### config.mk
export PLATFORM = asap7
export DESIGN_NAME = fp_operand_unpack_flat
export DESIGN_NICKNAME = d
export VERILOG_FILES = /design/src/rtl/fp_operand_unpack_if.sv /design/src/rtl/fp_operand_unpack.sv /design/src/flat_wrapper.sv
export SDC_FILE = /design/constraint.sdc
export NUM_CORES = 1
export LEC_CHECK = 0
export ABC_CLOCK_PERIOD_IN_PS = 310
export BUFFER_PORTS_ARGS = -buffer_cell BUFx2_ASAP7_75t_R
export CORE_MARGIN = 1.5
export CORE_UTILIZATION = 30
export CORNER = BC
export CTS_CLUSTER_DIAMETER = 15
export DETAILED_ROUTE_END_ITERATION = 12
export PLACE_DENSITY_LB_ADDON = 0.25
export SYNTH_ARGS = -nofsm -noshare
export SYNTH_HDL_FRONTEND = slang
export SYNTH_SLANG_ARGS = --single-unit
export TNS_END_PERCENT = 20
### constraint.sdc
# times in ps, capacitances in fF
create_clock -name clk -period 310 [get_ports clk]
set_clock_uncertainty 10 [all_clocks]
set_input_delay 62 -clock clk [delete_from_list [all_inputs] [get_ports clk]]
set_output_delay 62 -clock clk [all_outputs]
set_load 1 [all_outputs]
### src/rtl/fp_operand_unpack_if.sv
// Operand-pair handshake bus for fp_operand_unpack: operand pair in, unpacked
// fields and class flags out, plus a state tap for checkers.
interface fp_operand_unpack_if;
  logic        in_valid;
  logic        in_ready;
  logic [31:0] op_a;
  logic [31:0] op_b;
  logic        out_valid;
  logic        out_ready;
  logic        sign_a;
  logic        sign_b;
  logic [9:0]  exp_a;
  logic [9:0]  exp_b;
  logic [23:0] mant_a;
  logic [23:0] mant_b;
  logic        zero_a;
  logic        zero_b;
  logic        denorm_a;
  logic        denorm_b;
  logic        inf_a;
  logic        inf_b;
  logic        nan_a;
  logic        nan_b;
  logic        snan_a;
  logic        snan_b;
  logic        out_inv;
  logic [1:0]  dbg_state;

  modport slave (
    input  in_valid, op_a, op_b, out_ready,
    output in_ready, out_valid, sign_a, sign_b, exp_a, exp_b, mant_a, mant_b,
           zero_a, zero_b, denorm_a, denorm_b, inf_a, inf_b, nan_a, nan_b,
           snan_a, snan_b, out_inv, dbg_state
  );

  modport master (
    output in_valid, op_a, op_b, out_ready,
    input  in_ready, out_valid, sign_a, sign_b, exp_a, exp_b, mant_a, mant_b,
           zero_a, zero_b, denorm_a, denorm_b, inf_a, inf_b, nan_a, nan_b,
           snan_a, snan_b, out_inv, dbg_state
  );
endinterface

### src/rtl/fp_operand_unpack.sv
// Unpacks and classifies a pair of binary32 operands; denormal mantissas are
// normalized one bit per cycle so the multiplier always sees a leading 1.
module fp_operand_unpack (
  input logic               clk,
  input logic               rst_n,
  fp_operand_unpack_if.slave bus
);

  // Handshake: a transfer happens on a rising edge where valid and ready are
  // both high; valid, once raised, holds with its data stable until that edge.
  typedef enum logic [1:0] {
    IDLE = 2'd0,
    NORM = 2'd1,
    DONE = 2'd2
  } state_t;

  typedef struct packed {
    logic        sign;
    logic [9:0]  exp;
    logic [23:0] mant;
    logic        zero;
    logic        denorm;
    logic        inf;
    logic        nan;
    logic        snan;
  } opnd_t;

  state_t state, state_next;
  opnd_t  reg_a, reg_b, nxt_a, nxt_b;
  logic   inv_r, inv_next;

  function automatic opnd_t unpack(input logic [31:0] op);
    opnd_t u;
    u      = '0;
    u.sign = op[31];
    if (op[30:23] == 8'h00) begin
      if (op[22:0] == 23'd0) begin
        u.zero = 1'b1;
      end else begin
        // Denormals start at the minimum normal exponent; NORM pulls it down.
        u.denorm = 1'b1;
        u.exp    = 10'd1;
        u.mant   = {1'b0, op[22:0]};
      end
    end else if (op[30:23] == 8'hFF) begin
      u.exp  = 10'd255;
      u.mant = {1'b1, op[22:0]};
      if (op[22:0] == 23'd0) begin
        u.inf = 1'b1;
      end else begin
        u.nan  = 1'b1;
        u.snan = ~op[22];
      end
    end else begin
      u.exp  = {2'b00, op[30:23]};
      u.mant = {1'b1, op[22:0]};
    end
    return u;
  endfunction

  always_comb begin
    state_next = state;
    nxt_a      = reg_a;
    nxt_b      = reg_b;
    inv_next   = inv_r;
    case (state)
      IDLE: begin
        if (bus.in_valid) begin
          nxt_a    = unpack(bus.op_a);
          nxt_b    = unpack(bus.op_b);
          inv_next = (nxt_a.inf & nxt_b.zero) | (nxt_a.zero & nxt_b.inf) |
                     nxt_a.snan | nxt_b.snan;
          state_next = (nxt_a.denorm | nxt_b.denorm) ? NORM : DONE;
        end
      end
      NORM: begin
        if (reg_a.denorm && !reg_a.mant[23]) begin
          nxt_a.mant = {reg_a.mant[22:0], 1'b0};
          nxt_a.exp  = reg_a.exp - 10'd1;
        end
        if (reg_b.denorm && !reg_b.mant[23]) begin
          nxt_b.mant = {reg_b.mant[22:0], 1'b0};
          nxt_b.exp  = reg_b.exp - 10'd1;
        end
        // Leave as soon as the post-shift mantissas are both normalized.
        if ((!nxt_a.denorm || nxt_a.mant[23]) && (!nxt_b.denorm || nxt_b.mant[23]))
          state_next = DONE;
      end
      DONE: begin
        if (bus.out_ready) state_next = IDLE;
      end
      default: state_next = IDLE;
    endcase
  end

  always_ff @(posedge clk or negedge rst_n) begin
    if (!rst_n) begin
      state <= IDLE;
      reg_a <= '0;
      reg_b <= '0;
      inv_r <= 1'b0;
    end else begin
      state <= state_next;
      reg_a <= nxt_a;
      reg_b <= nxt_b;
      inv_r <= inv_next;
    end
  end

  assign bus.in_ready  = (state == IDLE);
  assign bus.out_valid = (state == DONE);
  assign bus.dbg_state = state;
  assign bus.out_inv   = inv_r;

  assign bus.sign_a   = reg_a.sign;
  assign bus.exp_a    = reg_a.exp;
  assign bus.mant_a   = reg_a.mant;
  assign bus.zero_a   = reg_a.zero;
  assign bus.denorm_a = reg_a.denorm;
  assign bus.inf_a    = reg_a.inf;
  assign bus.nan_a    = reg_a.nan;
  assign bus.snan_a   = reg_a.snan;

  assign bus.sign_b   = reg_b.sign;
  assign bus.exp_b    = reg_b.exp;
  assign bus.mant_b   = reg_b.mant;
  assign bus.zero_b   = reg_b.zero;
  assign bus.denorm_b = reg_b.denorm;
  assign bus.inf_b    = reg_b.inf;
  assign bus.nan_b    = reg_b.nan;
  assign bus.snan_b   = reg_b.snan;

endmodule

### src/flat_wrapper.sv
// flat-port wrapper written by rule: the top's interface ports become plain ports
module fp_operand_unpack_flat 
  (clk, rst_n, bus_in_valid, bus_op_a, bus_op_b, bus_out_ready, bus_in_ready, bus_out_valid, bus_sign_a, bus_sign_b, bus_exp_a, bus_exp_b, bus_mant_a, bus_mant_b, bus_zero_a, bus_zero_b, bus_denorm_a, bus_denorm_b, bus_inf_a, bus_inf_b, bus_nan_a, bus_nan_b, bus_snan_a, bus_snan_b, bus_out_inv, bus_dbg_state);
  fp_operand_unpack_if bus_i ();
  input logic clk;
  input logic rst_n;
  input wire logic [$bits(bus_i.in_valid)-1:0] bus_in_valid;
  input wire logic [$bits(bus_i.op_a)-1:0] bus_op_a;
  input wire logic [$bits(bus_i.op_b)-1:0] bus_op_b;
  input wire logic [$bits(bus_i.out_ready)-1:0] bus_out_ready;
  output wire logic [$bits(bus_i.in_ready)-1:0] bus_in_ready;
  output wire logic [$bits(bus_i.out_valid)-1:0] bus_out_valid;
  output wire logic [$bits(bus_i.sign_a)-1:0] bus_sign_a;
  output wire logic [$bits(bus_i.sign_b)-1:0] bus_sign_b;
  output wire logic [$bits(bus_i.exp_a)-1:0] bus_exp_a;
  output wire logic [$bits(bus_i.exp_b)-1:0] bus_exp_b;
  output wire logic [$bits(bus_i.mant_a)-1:0] bus_mant_a;
  output wire logic [$bits(bus_i.mant_b)-1:0] bus_mant_b;
  output wire logic [$bits(bus_i.zero_a)-1:0] bus_zero_a;
  output wire logic [$bits(bus_i.zero_b)-1:0] bus_zero_b;
  output wire logic [$bits(bus_i.denorm_a)-1:0] bus_denorm_a;
  output wire logic [$bits(bus_i.denorm_b)-1:0] bus_denorm_b;
  output wire logic [$bits(bus_i.inf_a)-1:0] bus_inf_a;
  output wire logic [$bits(bus_i.inf_b)-1:0] bus_inf_b;
  output wire logic [$bits(bus_i.nan_a)-1:0] bus_nan_a;
  output wire logic [$bits(bus_i.nan_b)-1:0] bus_nan_b;
  output wire logic [$bits(bus_i.snan_a)-1:0] bus_snan_a;
  output wire logic [$bits(bus_i.snan_b)-1:0] bus_snan_b;
  output wire logic [$bits(bus_i.out_inv)-1:0] bus_out_inv;
  output wire logic [$bits(bus_i.dbg_state)-1:0] bus_dbg_state;
  assign bus_i.in_valid = bus_in_valid;
  assign bus_i.op_a = bus_op_a;
  assign bus_i.op_b = bus_op_b;
  assign bus_i.out_ready = bus_out_ready;
  assign bus_in_ready = bus_i.in_ready;
  assign bus_out_valid = bus_i.out_valid;
  assign bus_sign_a = bus_i.sign_a;
  assign bus_sign_b = bus_i.sign_b;
  assign bus_exp_a = bus_i.exp_a;
  assign bus_exp_b = bus_i.exp_b;
  assign bus_mant_a = bus_i.mant_a;
  assign bus_mant_b = bus_i.mant_b;
  assign bus_zero_a = bus_i.zero_a;
  assign bus_zero_b = bus_i.zero_b;
  assign bus_denorm_a = bus_i.denorm_a;
  assign bus_denorm_b = bus_i.denorm_b;
  assign bus_inf_a = bus_i.inf_a;
  assign bus_inf_b = bus_i.inf_b;
  assign bus_nan_a = bus_i.nan_a;
  assign bus_nan_b = bus_i.nan_b;
  assign bus_snan_a = bus_i.snan_a;
  assign bus_snan_b = bus_i.snan_b;
  assign bus_out_inv = bus_i.out_inv;
  assign bus_dbg_state = bus_i.dbg_state;
  fp_operand_unpack u_core (.clk(clk), .rst_n(rst_n), .bus(bus_i));
endmodule
; ---- Yosys cells after proc, flatten, opt, wreduce, memory -nomap -nowiden
; Cells that the tools add are included.
; Widths: inputs -> output; s select.
[totals]
output_inout_bits = 85
word_cells = 98
inputBits = 68
regBits = 83
[op_classes]
n_bitwise = 8
muxes = 39
n_addsub = 2
reduce_logical = 20
eq_ne = 9
[op_table]
columns = cell, n
row1 = $mux 34, 6
row2 = $pmux 34 s2, 2
row3 = $mux 39, 2
row4 = $mux 32, 2
row5 = $mux 25, 2
row6 = $logic_not 23->1, 2
row7 = $mux 2, 12
row8 = $mux 3, 8
row9 = $sub 10x1->10 const B, 2
row10 = $eq 8x8->1 const B, 2
row11 = $logic_not 8->1, 2
row12 = $reduce_and 3->1, 3
row13 = $ne 2x1->1 const B, 3
row14 = $pmux 2 s3, 1
row15 = $logic_not 1->1, 4
row16 = $mux 1, 4
row17 = $ne 2x2->1 const B, 2
row18 = $or 1x1->1, 4
row19 = $reduce_and 2->1, 2
row20 = $logic_and 1x1->1, 3
row21 = $and 1x1->1, 2
row22 = $eq 2x1->1 const B, 1
row23 = $eq 2x2->1 const B, 1
row24 = $logic_not 2->1, 1
row25 = 3 further kinds, 5

; ---- Longest topological paths before layout
; Gate-level depths: netlist of the first run.
[depth]
depth_word = 10
mapped_depth = 7
depth_no_buf = 5

; ---- Least setup slack after synthesis of the first run
; Ideal clock, no wire load.
[synth_path]
path_type = flip-flop to output port
from = register u_core.state[0] (netlist: u_core.bus.dbg_state[0])
to = output bus_in_ready
path_buffers = 2
required_time_ps = 238.0
path_slack_ps = 110.0
t_arrival_ps = 128.0
path_stages_with_launch = 5
path_cell_list = DFFASRHQNx1 > BUFx2 > BUFx2 > NAND2x1 > INVx1
[synth_via]
elab_chain_cells = 1
[synth_lines]
columns = element, line
row1 = "start, declared", fp_operand_unpack.sv:28  ; state_t state, state_next;
row2 = "start signal, assigned", fp_operand_unpack.sv:103  ; state <= state_next;
row3 = $logic_not 2->1, fp_operand_unpack.sv:110  ; assign bus.in_ready = (state == IDLE);
row4 = "end, declared", flat_wrapper.sv:11  ; output wire logic [$bits(bus_i.in_ready)-1:0] bus_in_ready;
; Every way passes these cells.

; ---- Worst setup path after layout of the first run
[layout_path]
from = register u_core.state[0] (netlist: u_core.bus.dbg_state[0])
to = register u_core.reg_b[30] (netlist: u_core.bus.exp_b[1])
[layout_via]
elab_chain_cells = 3
elab_cells_between_ends = 7
cone_classes = 3 x eq/ne / 1 x mux / 3 x reduce/logical
[layout_lines]
columns = element, line
row1 = $eq 2x1->1 or $logic_not 2->1 (tied branches), fp_operand_unpack.sv:66  ; case (state)
row2 = $ne 2x1->1 (no line) (tied with other cells), -
row3 = $reduce_and 3->1 (no line), -
row4 = "end signal, assigned", fp_operand_unpack.sv:105  ; reg_b <= nxt_b;
row5 = "end, declared", fp_operand_unpack.sv:29  ; opnd_t reg_a, reg_b, nxt_a, nxt_b;
; Several ways; a longest one is shown, not always the timed one.
; A chain may end at the register's enable or synchronous reset.

==> impl_metrics.py, run 1 <==
metrics = {
    "setup_path": {
        "critPathCapture": "u_core.bus.exp_b[1]$_DFFE_PN0P_",
        "crit_required_ps": 335,
        "crit_buf_inv": 3,
        "r2r_end": "u_core.bus.exp_b[1]$_DFFE_PN0P_",
        "critPathSlowestCell": "DFFASRHQNx1",
        "critPathTopFamily": "buffers and inverters",
        "r2r_slack_ps": 51,
        "cp_max_fo": 33,
        "cp.depth": 6,
        "timing_worst_setup_path_type": "flip-flop to flip-flop",
        "slowest_delay_ps": 54,
        "critical_path.most_common_cell": "BUFx3",
        "cp.arrival_ps": 284,
        "path_cells": "BUFx3, AND3x1, BUFx6f, BUFx3, AO32x1, OR2x2",
        "start_kind": "flip-flop",
        "cp-startpoint": "u_core.bus.dbg_state[0]$_DFFE_PN0P_",
        "reg2regPathDepth": 6,
        "reg2reg_from": "u_core.bus.dbg_state[0]$_DFFE_PN0P_",
        "end_kind": "flip-flop",
    },
    "logic_synthesis": {
        "synth_comb_area_leader": "compound AO/OA/AOI/OAI gates",
        "synth.distinct_cells": 37,
        "async_reset_ff_share_pct": 100.0,
        "yosys.area_share.simple_pct": 15.33,
        "synthesis.area_um2": 67.54,
        "synth.area.top_cells": "DFFASRHQNx1 (47%), AO21x1 (9.1%), INVx1 (6.0%)",
        "postSynthCellCount": 484,
        "synth_area_per_cell_um2": 0.1395,
        "synthXorXnorAreaFrac_pct": 0,
        "synthTopCellsByCount": "INVx1 (92), DFFASRHQNx1 (83), AO21x1 (70), NAND2x1 (33), AO32x1 (28)",
        "synth-compound-area-share_pct": 27.83,
        "ys_dominant_reg_cell": "DFFASRHQNx1",
        "netlist.area_leader.share_pct": 46.59,
        "ys_seq_area_share_pct": 46.59,
        "synth_adder_area_share_pct": 0,
        "synth_area_leader_cell": "DFFASRHQNx1",
        "yosysMostFrequentCell": "INVx1",
        "ys_ff_latch": 83,
        "synth_warnings": 1,
    },
    "sta": {
        "slew_headroom_pct": 50.16,
        "max_slew.worst_pin.slew_ps": 159.5,
        "finalHoldViolations": 0,
        "hold_slack_ps": 7.623,
        "setup_tns_ps": 0,
        "fmax_ghz": 3.858,
        "fin_crit_sh_pct": 83.61,
        "drv_slew": 0,
        "min_period_ps": 259.2,
        "setup_viol": 0,
        "rsz0062_at_grt": "no",
    },
    "worst_hold_path": {
        "holdCritPathClass": "input port to asynchronous set/reset pin",
    },
    "placed_design": {
        "dp_hpwl_um": 1443,
        "port-buffer-count": 152,
        "place.gp.congestion": 0.5722,
        "dp.cells": 810,
    },
    "cts": {
        "cts_root_buf": "BUFx4",
        "clock_latency_ps": 49,
        "clk_pin_slew_worst_paths_ps": 19,
        "cts_resized": 0,
        "cts_tree": "built",
        "cts_num_sinks": 83,
        "cts_buffers": 9,
        "cts_max_path_buffers": 2,
        "cts_hold_buffers": 0,
        "htree_levels": 3,
        "cts_setup_buffers": 0,
    },
    "power": {
        "p_leak_nw": 39.19,
        "p_per_area_nw_per_um2": 22530,
        "vdd_drop_max_v": 0.005719,
        "power_mw": 1.932,
    },
    "die": {
        "std_cell_rows": 55,
        "die_w_um": 18.00,
        "start_util_pct": 30.40,
        "fp.dieH_um": 18.00,
        "dieArea_um2": 324.1,
        "io_pins": 153,
        "core_um2": 222.1,
    },
    "layout": {
        "nFillCells": 1182,
        "area_growth_pct": 26.99,
        "drive_above_1_share_pct": 30.87,
        "fin_cells": 826,
        "multiInputGateArea_um2": 29.15,
        "nNetsFinal": 779,
        "ff_latch_area_um2": 31.46,
        "antennaDiodeCount": 0,
    },
    "route": {
        "vias_per_cell": 6.897,
        "drt_first_iter_violations": 225,
        "drt_pass1_iterations": 4,
        "totalWireLength_um": 1917,
        "vias": 5697,
        "wl_per_cell_um": 2.321,
        "ant_nets": 0,
        "drc": 0,
    },
    "run": {
        "cap_violations": 0,
    },
    "global_route": {
        "grt_pass1_wl_um": 2935,
        "grt_max_degree": 69,
        "grt_pass1_vias": 5251,
        "overflow": 0,
        "grt_usage_pct": 7.033,
    },
    "run_status": {
        "status": "completed",
    },
}
## logic make-up (layout without fill, tap and decap cells)
group                  count (synthesis)  in the layout
DFF                                   83             83
other                                  1             83
and+or+nand+nor                      108            108
buffers and inverters                126            276
AOI/OAI and AO/OA                    166            166
## sequential cells by signal, indices dropped and copies added (netlist names), 2 cells and up
register / count
u_core.bus.dbg_state: 2
u_core.bus.exp_a: 10
u_core.bus.exp_b: 10
u_core.bus.mant_a: 24
u_core.bus.mant_b: 24
## metal layers
metal  part of all wire [%]  GRT usage (%)  wire [um]  vias to the layer above
M5                      3.8          1.937         72                        0
M6                        0              0          0                        0
M1                        -              -          -                     2057
M4                       12          3.012        235                       78
M7                        0              0          0                        -
M3                       45          12.88        862                      452
M2                       39          16.78        746                     3110
## cells in the final DEF (no fill, tap or decap), types with 3 or more instances in the layout
cell	instances
AND2x2	7
AND3x1	9
AND4x1	10
AND5x1	3
AO21x1	70
AO221x1	7
AO31x2	3
AO32x1	28
AOI21x1	7
AOI22x1	23
BUFx2	152
BUFx3	11
BUFx4	9
DFFASRHQNx1	83
INVx1	92
INVx4	3
NAND2x1	33
NOR2x1	13
NOR3x1	3
OA21x2	14
OAI21x1	3
OR2x2	5
OR3x1	6
OR4x1	14
TIEHIx1	83
## area by class of cell
type                    count  share of cell area, %
inverters                  95                  4.930
flip-flops and latches     83                  36.69
tie cells                  83                  4.233
clock inverters             5                 0.4930
repair buffers            165                  14.38
well taps                 110                  3.740
multi-input cells         274                  33.98
clock buffers              11                  1.547
## power by group
group | switching [mW] | internal [mW] | total [mW]
combinational | 0.475 | 0.436 | 0.912
sequential | 0.141 | 0.613 | 0.754
clock | 0.151 | 0.116 | 0.267
total | 0.767 | 1.16 | 1.93
## stage by stage
stage / util, % / setup WS, ps / area [um^2]
5_1_grt: 38.61 / 48.04 / 85.76
2_1_floorplan: - / 110.0 / 71.12
4_1_cts: 38.61 / 61.92 / 85.76
6_report: 38.61 / 50.82 / 85.76
3_5_place_dp: 37.82 / 65.37 / 84.01
3_3_place_gp: 37.82 / 64.05 / 84.01
## how the worst min path moves through the flow
stage,from,end,slack [ps],cells after the start
floorplan,u_core.bus.zero_a$_DFFE_PN0P_,u_core.bus.zero_a$_DFFE_PN0P_,27,1
global placement,u_core.bus.zero_a$_DFFE_PN0P_,u_core.bus.zero_a$_DFFE_PN0P_,28,1
detailed placement,u_core.bus.inf_a$_DFFE_PN0P_,u_core.bus.inf_a$_DFFE_PN0P_,29,1
CTS,rst_n,u_core.bus.mant_a[8]$_DFFE_PN0P_,7,1
global route,rst_n,u_core.bus.mant_a[8]$_DFFE_PN0P_,5,1
finish,rst_n,u_core.bus.mant_a[8]$_DFFE_PN0P_,8,1
No activity file was read; power rests on OpenSTA's default activity.
==> run 2: changes to the inputs <==
ABC_AREA = 1   (was unset)
ABC_CLOCK_PERIOD_IN_PS = 230   (was 310)
clock period = 230 ps   (was 310 ps; I/O delays follow)
==> impl_metrics.py, run 2 <==
metrics = {
    "setup_path": {
        "reg2reg_from": "u_core.bus.dbg_state[1]$_DFFE_PN0P_",
        "cp_max_fo": 10,
        "timing_worst_setup_path_type": "flip-flop to primary output",
        "critPathCapture": "bus_in_ready",
        "slowest_delay_ps": 45,
        "cp.arrival_ps": 161,
        "reg2regPathDepth": 8,
        "crit_required_ps": 174,
        "critPathTopFamily": "flip-flops",
        "crit_buf_inv": 2,
        "cp-startpoint": "u_core.bus.dbg_state[0]$_DFFE_PN0P_",
        "critPathSlowestCell": "DFFASRHQNx1",
        "path_cells": "BUFx3, AND2x2, BUFx2",
        "r2r_slack_ps": 16,
        "end_kind": "primary output",
        "r2r_end": "u_core.bus.exp_a[5]$_DFFE_PN0P_",
        "cp.depth": 3,
        "start_kind": "flip-flop",
    },
    "die": {
        "io_pins": 153,
        "die_w_um": 18.37,
        "std_cell_rows": 56,
        "core_um2": 231.9,
        "start_util_pct": 30.55,
        "dieArea_um2": 337.3,
        "fp.dieH_um": 18.37,
    },
    "sta": {
        "setup_tns_ps": 0,
        "fmax_ghz": 4.605,
        "finalHoldViolations": 0,
        "max_slew.worst_pin.slew_ps": 86.43,
        "setup_viol": 0,
        "min_period_ps": 217.2,
        "hold_slack_ps": 2.960,
        "rsz0062_at_grt": "no",
        "drv_slew": 0,
        "slew_headroom_pct": 72.99,
        "fin_crit_sh_pct": 94.42,
    },
    "route": {
        "vias_per_cell": 6.545,
        "vias": 5838,
        "wl_per_cell_um": 2.170,
        "ant_nets": 0,
        "drt_pass1_iterations": 4,
        "totalWireLength_um": 1936,
        "drc": 0,
        "drt_first_iter_violations": 166,
    },
    "power": {
        "p_leak_nw": 41.57,
        "vdd_drop_max_v": 0.007045,
        "p_per_area_nw_per_um2": 26770,
    },
    "run_status": {
        "status": "completed",
    },
    "logic_synthesis": {
        "synthTopCellsByCount": "INVx1 (95), NOR2x1 (90), DFFASRHQNx1 (83), AO221x1 (43), AO21x1 (36)",
        "yosysMostFrequentCell": "INVx1",
        "ys_ff_latch": 83,
        "synth_area_leader_cell": "DFFASRHQNx1",
        "synth_area_per_cell_um2": 0.1354,
        "postSynthCellCount": 523,
        "synth_warnings": 1,
        "netlist.area_leader.share_pct": 44.42,
        "ys_dominant_reg_cell": "DFFASRHQNx1",
        "synth.distinct_cells": 31,
        "synth.area.top_cells": "DFFASRHQNx1 (44%), NOR2x1 (11%), AO221x1 (8.9%)",
        "synthesis.area_um2": 70.83,
        "ys_seq_area_share_pct": 44.42,
        "async_reset_ff_share_pct": 100.0,
    },
    "cts": {
        "cts_tree": "built",
        "cts_buffers": 9,
        "cts_max_path_buffers": 2,
        "cts_resized": 0,
        "htree_levels": 3,
        "clk_pin_slew_worst_paths_ps": 21,
        "cts_root_buf": "BUFx4",
        "cts_num_sinks": 83,
        "clock_latency_ps": 50,
    },
    "layout": {
        "final_core_util_pct": 39.37,
        "antennaDiodeCount": 0,
        "area_growth_pct": 28.88,
        "layout_commonest_cell": "BUFx2",
        "design_area_um2": 91.29,
        "nNetsFinal": 843,
        "layout_common_cells": "BUFx2 (165), INVx1 (95), NOR2x1 (90)",
        "drive_above_1_share_pct": 32.18,
    },
    "placed_design": {
        "dp_hpwl_um": 1507,
        "placed_area_um2": 88.62,
        "port-buffer-count": 152,
        "place.gp.congestion": 0.5550,
    },
    "global_route": {
        "grt_max_degree": 49,
        "grt_usage_pct": 6.811,
        "overflow": 0,
        "grt_pass1_wl_um": 2935,
        "grt_pass1_vias": 5267,
    },
    "worst_hold_path": {
        "min_from": "bus_op_b[17]",
        "holdCritPathClass": "input port to flip-flop",
    },
    "run": {
        "cap_violations": 0,
    },
}
run 2: cell count changes after synthesis, sizes merged, moves of 6 or more:
cell	previous run	this run
NOR2	14	92
AO221	7	43
AO21	70	39
AOI22	23	0
AND2	7	23
AND3	10	22
AO32	28	16
OR4	14	2
AND4	11	4
BUF	31	24
OA21	14	8
OAI21	3	9
XOR2	0	6
run 2: cell type report:
| class | instances | area, um^2 |
|---|---|---|
| timing repair buffer | 183 | 14.03 |
| multi-input combinational | 316 | 32.82 |
| tie | 83 | 3.630 |
| fill | 1232 | 140.6 |
| inverter | 99 | 4.461 |
| sequential | 83 | 31.46 |
| clock buffer | 11 | 1.166 |
| tap | 112 | 3.266 |
| clock inverter | 5 | 0.4520 |
run 2: logic make-up after synthesis:
kind of cell | synth area share [%]
and+or+nand+nor | 24.45
AOI/OAI and AO/OA | 20.52
buffers and inverters | 9.181
DFF | 44.42
xor gates and xnor gates | 1.359
other | 0.06175
run 2: report_power, final:
part           switching, mW  internal, mW  total (mW)
Sequential             0.139         0.784       0.924
Clock                  0.209         0.134       0.342
Combinational          0.600         0.578        1.18
run 2: worst min path at each step:
stage | endpoint | slack [ps] | depth (start not counted)
after CTS | u_core.bus.mant_b[9]$_DFFE_PN0P_ | 0.06 | 2
after global routing | u_core.bus.mant_b[17]$_DFFE_PN0P_ | 0.05 | 2
after floorplan | u_core.bus.dbg_state[0]$_DFFE_PN0P_ | 19 | 0
after detailed placement | u_core.bus.exp_a[7]$_DFFE_PN0P_ | 28 | 1
final | u_core.bus.mant_b[17]$_DFFE_PN0P_ | 3 | 2
after global placement | u_core.bus.exp_b[7]$_DFFE_PN0P_ | 28 | 1
run 2: per-layer routing:
layer	up-vias	wire, um	track usage [%]
M7	-	0	0
M3	409	844	12.15
M2	3204	792	16.03
M6	0	0	0
M5	0	65	2.127
M1	2158	-	-
M4	67	234	3.377
run 2: metrics by stage:
stage / power (mW) / instances / setup WS [ps]
6_report: 2.444 / 892 / 12.83
5_1_grt: 2.549 / 892 / 5.107
4_1_cts: 2.465 / 886 / 9.631
3_5_place_dp: 2.119 / 862 / 16.64
3_3_place_gp: 2.122 / 862 / 16.72
2_1_floorplan: 1.716 / 605 / 32.34
run 2: timing repair:
item	CTS	global route
endpoints found under the setup margin	1	0
hold buffers	6	6
setup buffers	2	0
hold endpoints to repair	23	6
run 2: worst reg2reg max path: stages (launching register included):
cell and delay, ps:
DFFASRHQNx1 45, BUFx3 18, INVx5 8, NOR2x2 18, NAND2x2 11, NAND2x2 23, INVx2 30, AO32x1 33
AO21x1 16
==> run 3: changes to the inputs <==
CORE_UTILIZATION = 49   (was 30)
==> impl_metrics.py, run 3 (same netlist as run 2, synthesis figures left out) <==
metrics = {
    "global_route": {
        "globalRoutem3Util_pct": 18.72,
        "grt_max_degree": 33,
        "overflow": 0,
        "top_usage_layer": "M2",
        "grtUsagem2_pct": 21.33,
        "grt_pass1_vias": 5430,
        "grt_usage_pct": 9.483,
        "grt_use_m4_pct": 3.604,
        "grt_pass1_wl_um": 2762,
    },
    "sta": {
        "hold_slack_ps": 3.670,
        "drv_slew": 0,
        "max_slew.worst_pin.slew_ps": 86.89,
        "finalHoldViolations": 0,
        "setup_tns_ps": 0,
        "setup_viol": 0,
        "fin_crit_sh_pct": 96.85,
        "worst_slack_ps": 7.238,
        "rsz0062_at_grt": "no",
        "slew_headroom_pct": 72.85,
        "min_period_ps": 222.8,
        "fmax_ghz": 4.489,
    },
    "power": {
        "p_comb_share_pct": 48.1,
        "clockPowerShare_pct": 14.1,
        "seqPwrFrac_pct": 37.8,
        "p_int_mw": 1.507,
        "p_per_area_nw_per_um2": 27180,
        "swShare_pct": 38.51,
        "vdd_drop_max_v": 0.005197,
        "switching_power_uw": 943.9,
        "p_leak_nw": 41.46,
    },
    "route": {
        "drt_first_iter_violations": 188,
        "drc": 0,
        "wl_per_cell_um": 2.051,
        "ant_nets": 0,
        "vias_per_cell": 6.797,
        "vias": 5859,
        "totalWireLength_um": 1768,
        "drt_pass1_iterations": 4,
    },
    "layout": {
        "nFillCells": 789,
        "design_area_um2": 90.18,
        "antennaDiodeCount": 0,
        "final_core_util_pct": 63.32,
        "drive_above_1_share_pct": 31.65,
        "layout_common_cells": "BUFx2 (157), INVx1 (95), NOR2x1 (90)",
        "nNetsFinal": 837,
        "area_growth_pct": 27.32,
        "layout_commonest_cell": "BUFx2",
    },
    "cts": {
        "clk_pin_slew_worst_paths_ps": 21,
        "clock_latency_ps": 49,
        "cts_max_path_buffers": 2,
        "cts_root_buf": "BUFx4",
        "cts_tree": "built",
        "cts_buffers": 9,
        "htree_levels": 3,
        "cts_num_sinks": 83,
    },
    "setup_path": {
        "crit_required_ps": 174,
        "timing_worst_setup_path_type": "flip-flop to primary output",
        "reg2reg_from": "u_core.bus.dbg_state[1]$_DFFE_PN0P_",
        "cp-startpoint": "u_core.bus.dbg_state[0]$_DFFE_PN0P_",
        "cp_max_fo": 10,
        "reg2regPathDepth": 8,
        "end_kind": "primary output",
        "start_kind": "flip-flop",
        "r2r_slack_ps": 12,
        "r2r_end": "u_core.bus.mant_a[10]$_DFFE_PN0P_",
        "critPathCapture": "bus_in_ready",
        "cp.arrival_ps": 167,
    },
    "die": {
        "std_cell_rows": 44,
        "dieArea_um2": 225.7,
        "die_w_um": 15.02,
        "io_pins": 153,
        "core_um2": 142.4,
        "fp.dieH_um": 15.02,
        "start_util_pct": 49.73,
    },
    "worst_hold_path": {
        "holdCritPathClass": "input port to flip-flop",
    },
    "placed_design": {
        "port-buffer-count": 152,
        "dp_hpwl_um": 1392,
        "place.gp.congestion": 0.5735,
        "pre_cts_ws_ps": 7.324,
        "placed_area_um2": 87.89,
    },
    "run": {
        "cap_violations": 0,
    },
    "run_status": {
        "status": "completed",
    },
}
[run 3: how the worst min path moves through the flow]
stage | startpoint | endpoint | slack, ps | cells past startpoint
6_report | bus_op_b[26] | u_core.bus.exp_b[3]$_DFFE_PN0P_ | 4 | 2
5_1_grt | bus_op_b[17] | u_core.bus.mant_b[17]$_DFFE_PN0P_ | 0.2 | 2
4_1_cts | bus_op_a[25] | u_core.bus.exp_a[2]$_DFFE_PN0P_ | 0.4 | 2
3_5_place_dp | u_core.bus.exp_b[7]$_DFFE_PN0P_ | u_core.bus.exp_b[7]$_DFFE_PN0P_ | 29 | 1
3_3_place_gp | u_core.bus.exp_b[7]$_DFFE_PN0P_ | u_core.bus.exp_b[7]$_DFFE_PN0P_ | 28 | 1
2_1_floorplan | rst_n | u_core.bus.dbg_state[0]$_DFFE_PN0P_ | 19 | 0
[run 3: critical path, stage by stage (launching register included)]
cell and delay [ps]:
DFFASRHQNx1 48, BUFx3 20, AND2x2 28, BUFx2 19
[run 3: layer usage]
layer,share of wire (%),routed length [um]
M7,0,0
M6,0,0
M5,3.7,66
M4,12,209
M3,48,841
M2,37,652
[run 3: repair_timing]
| action | 4_1_cts | 5_1_grt |
|---|---|---|
| setup buffers | 3 | 0 |
| resized for setup | 0 | 1 |
| cloned | 0 | 0 |
| hold buffers | 3 | 1 |
| hold endpoints to repair | 23 | 1 |
| endpoints found under the setup margin | 1 | 1 |
[run 3: metrics by stage]
stage          power [mW]  cells
3_3_place_gp        2.093    839
3_5_place_dp        2.110    839
4_1_cts             2.459    861
2_1_floorplan       1.716    605
6_report            2.451    862
5_1_grt             2.545    862
[run 3: power by group through the flow]
| stage | logic (mW) | clock network [mW] | registers (mW) |
|---|---|---|---|
| 2_1_floorplan | 0.792 | 0 | 0.924 |
| 6_report | 1.18 | 0.346 | 0.926 |
| 3_3_place_gp | 1.15 | 0 | 0.941 |
| 4_1_cts | 1.18 | 0.349 | 0.926 |
| 5_1_grt | 1.24 | 0.365 | 0.939 |
| 3_5_place_dp | 1.17 | 0 | 0.945 |
[run 3: cell type report]
cell class / count / area, um^2 / share of cell area, %
clock buffers: 11 / 1.225 / 1.358
repair buffers: 177 / 13.56 / 15.04
inverters: 99 / 4.476 / 4.964
clock inverters: 5 / 0.4374 / 0.4850
well taps: 88 / 2.566 / 2.846
flip-flops and latches: 83 / 31.46 / 34.89
multi-input cells: 316 / 32.82 / 36.39
tie cells: 83 / 3.630 / 4.026
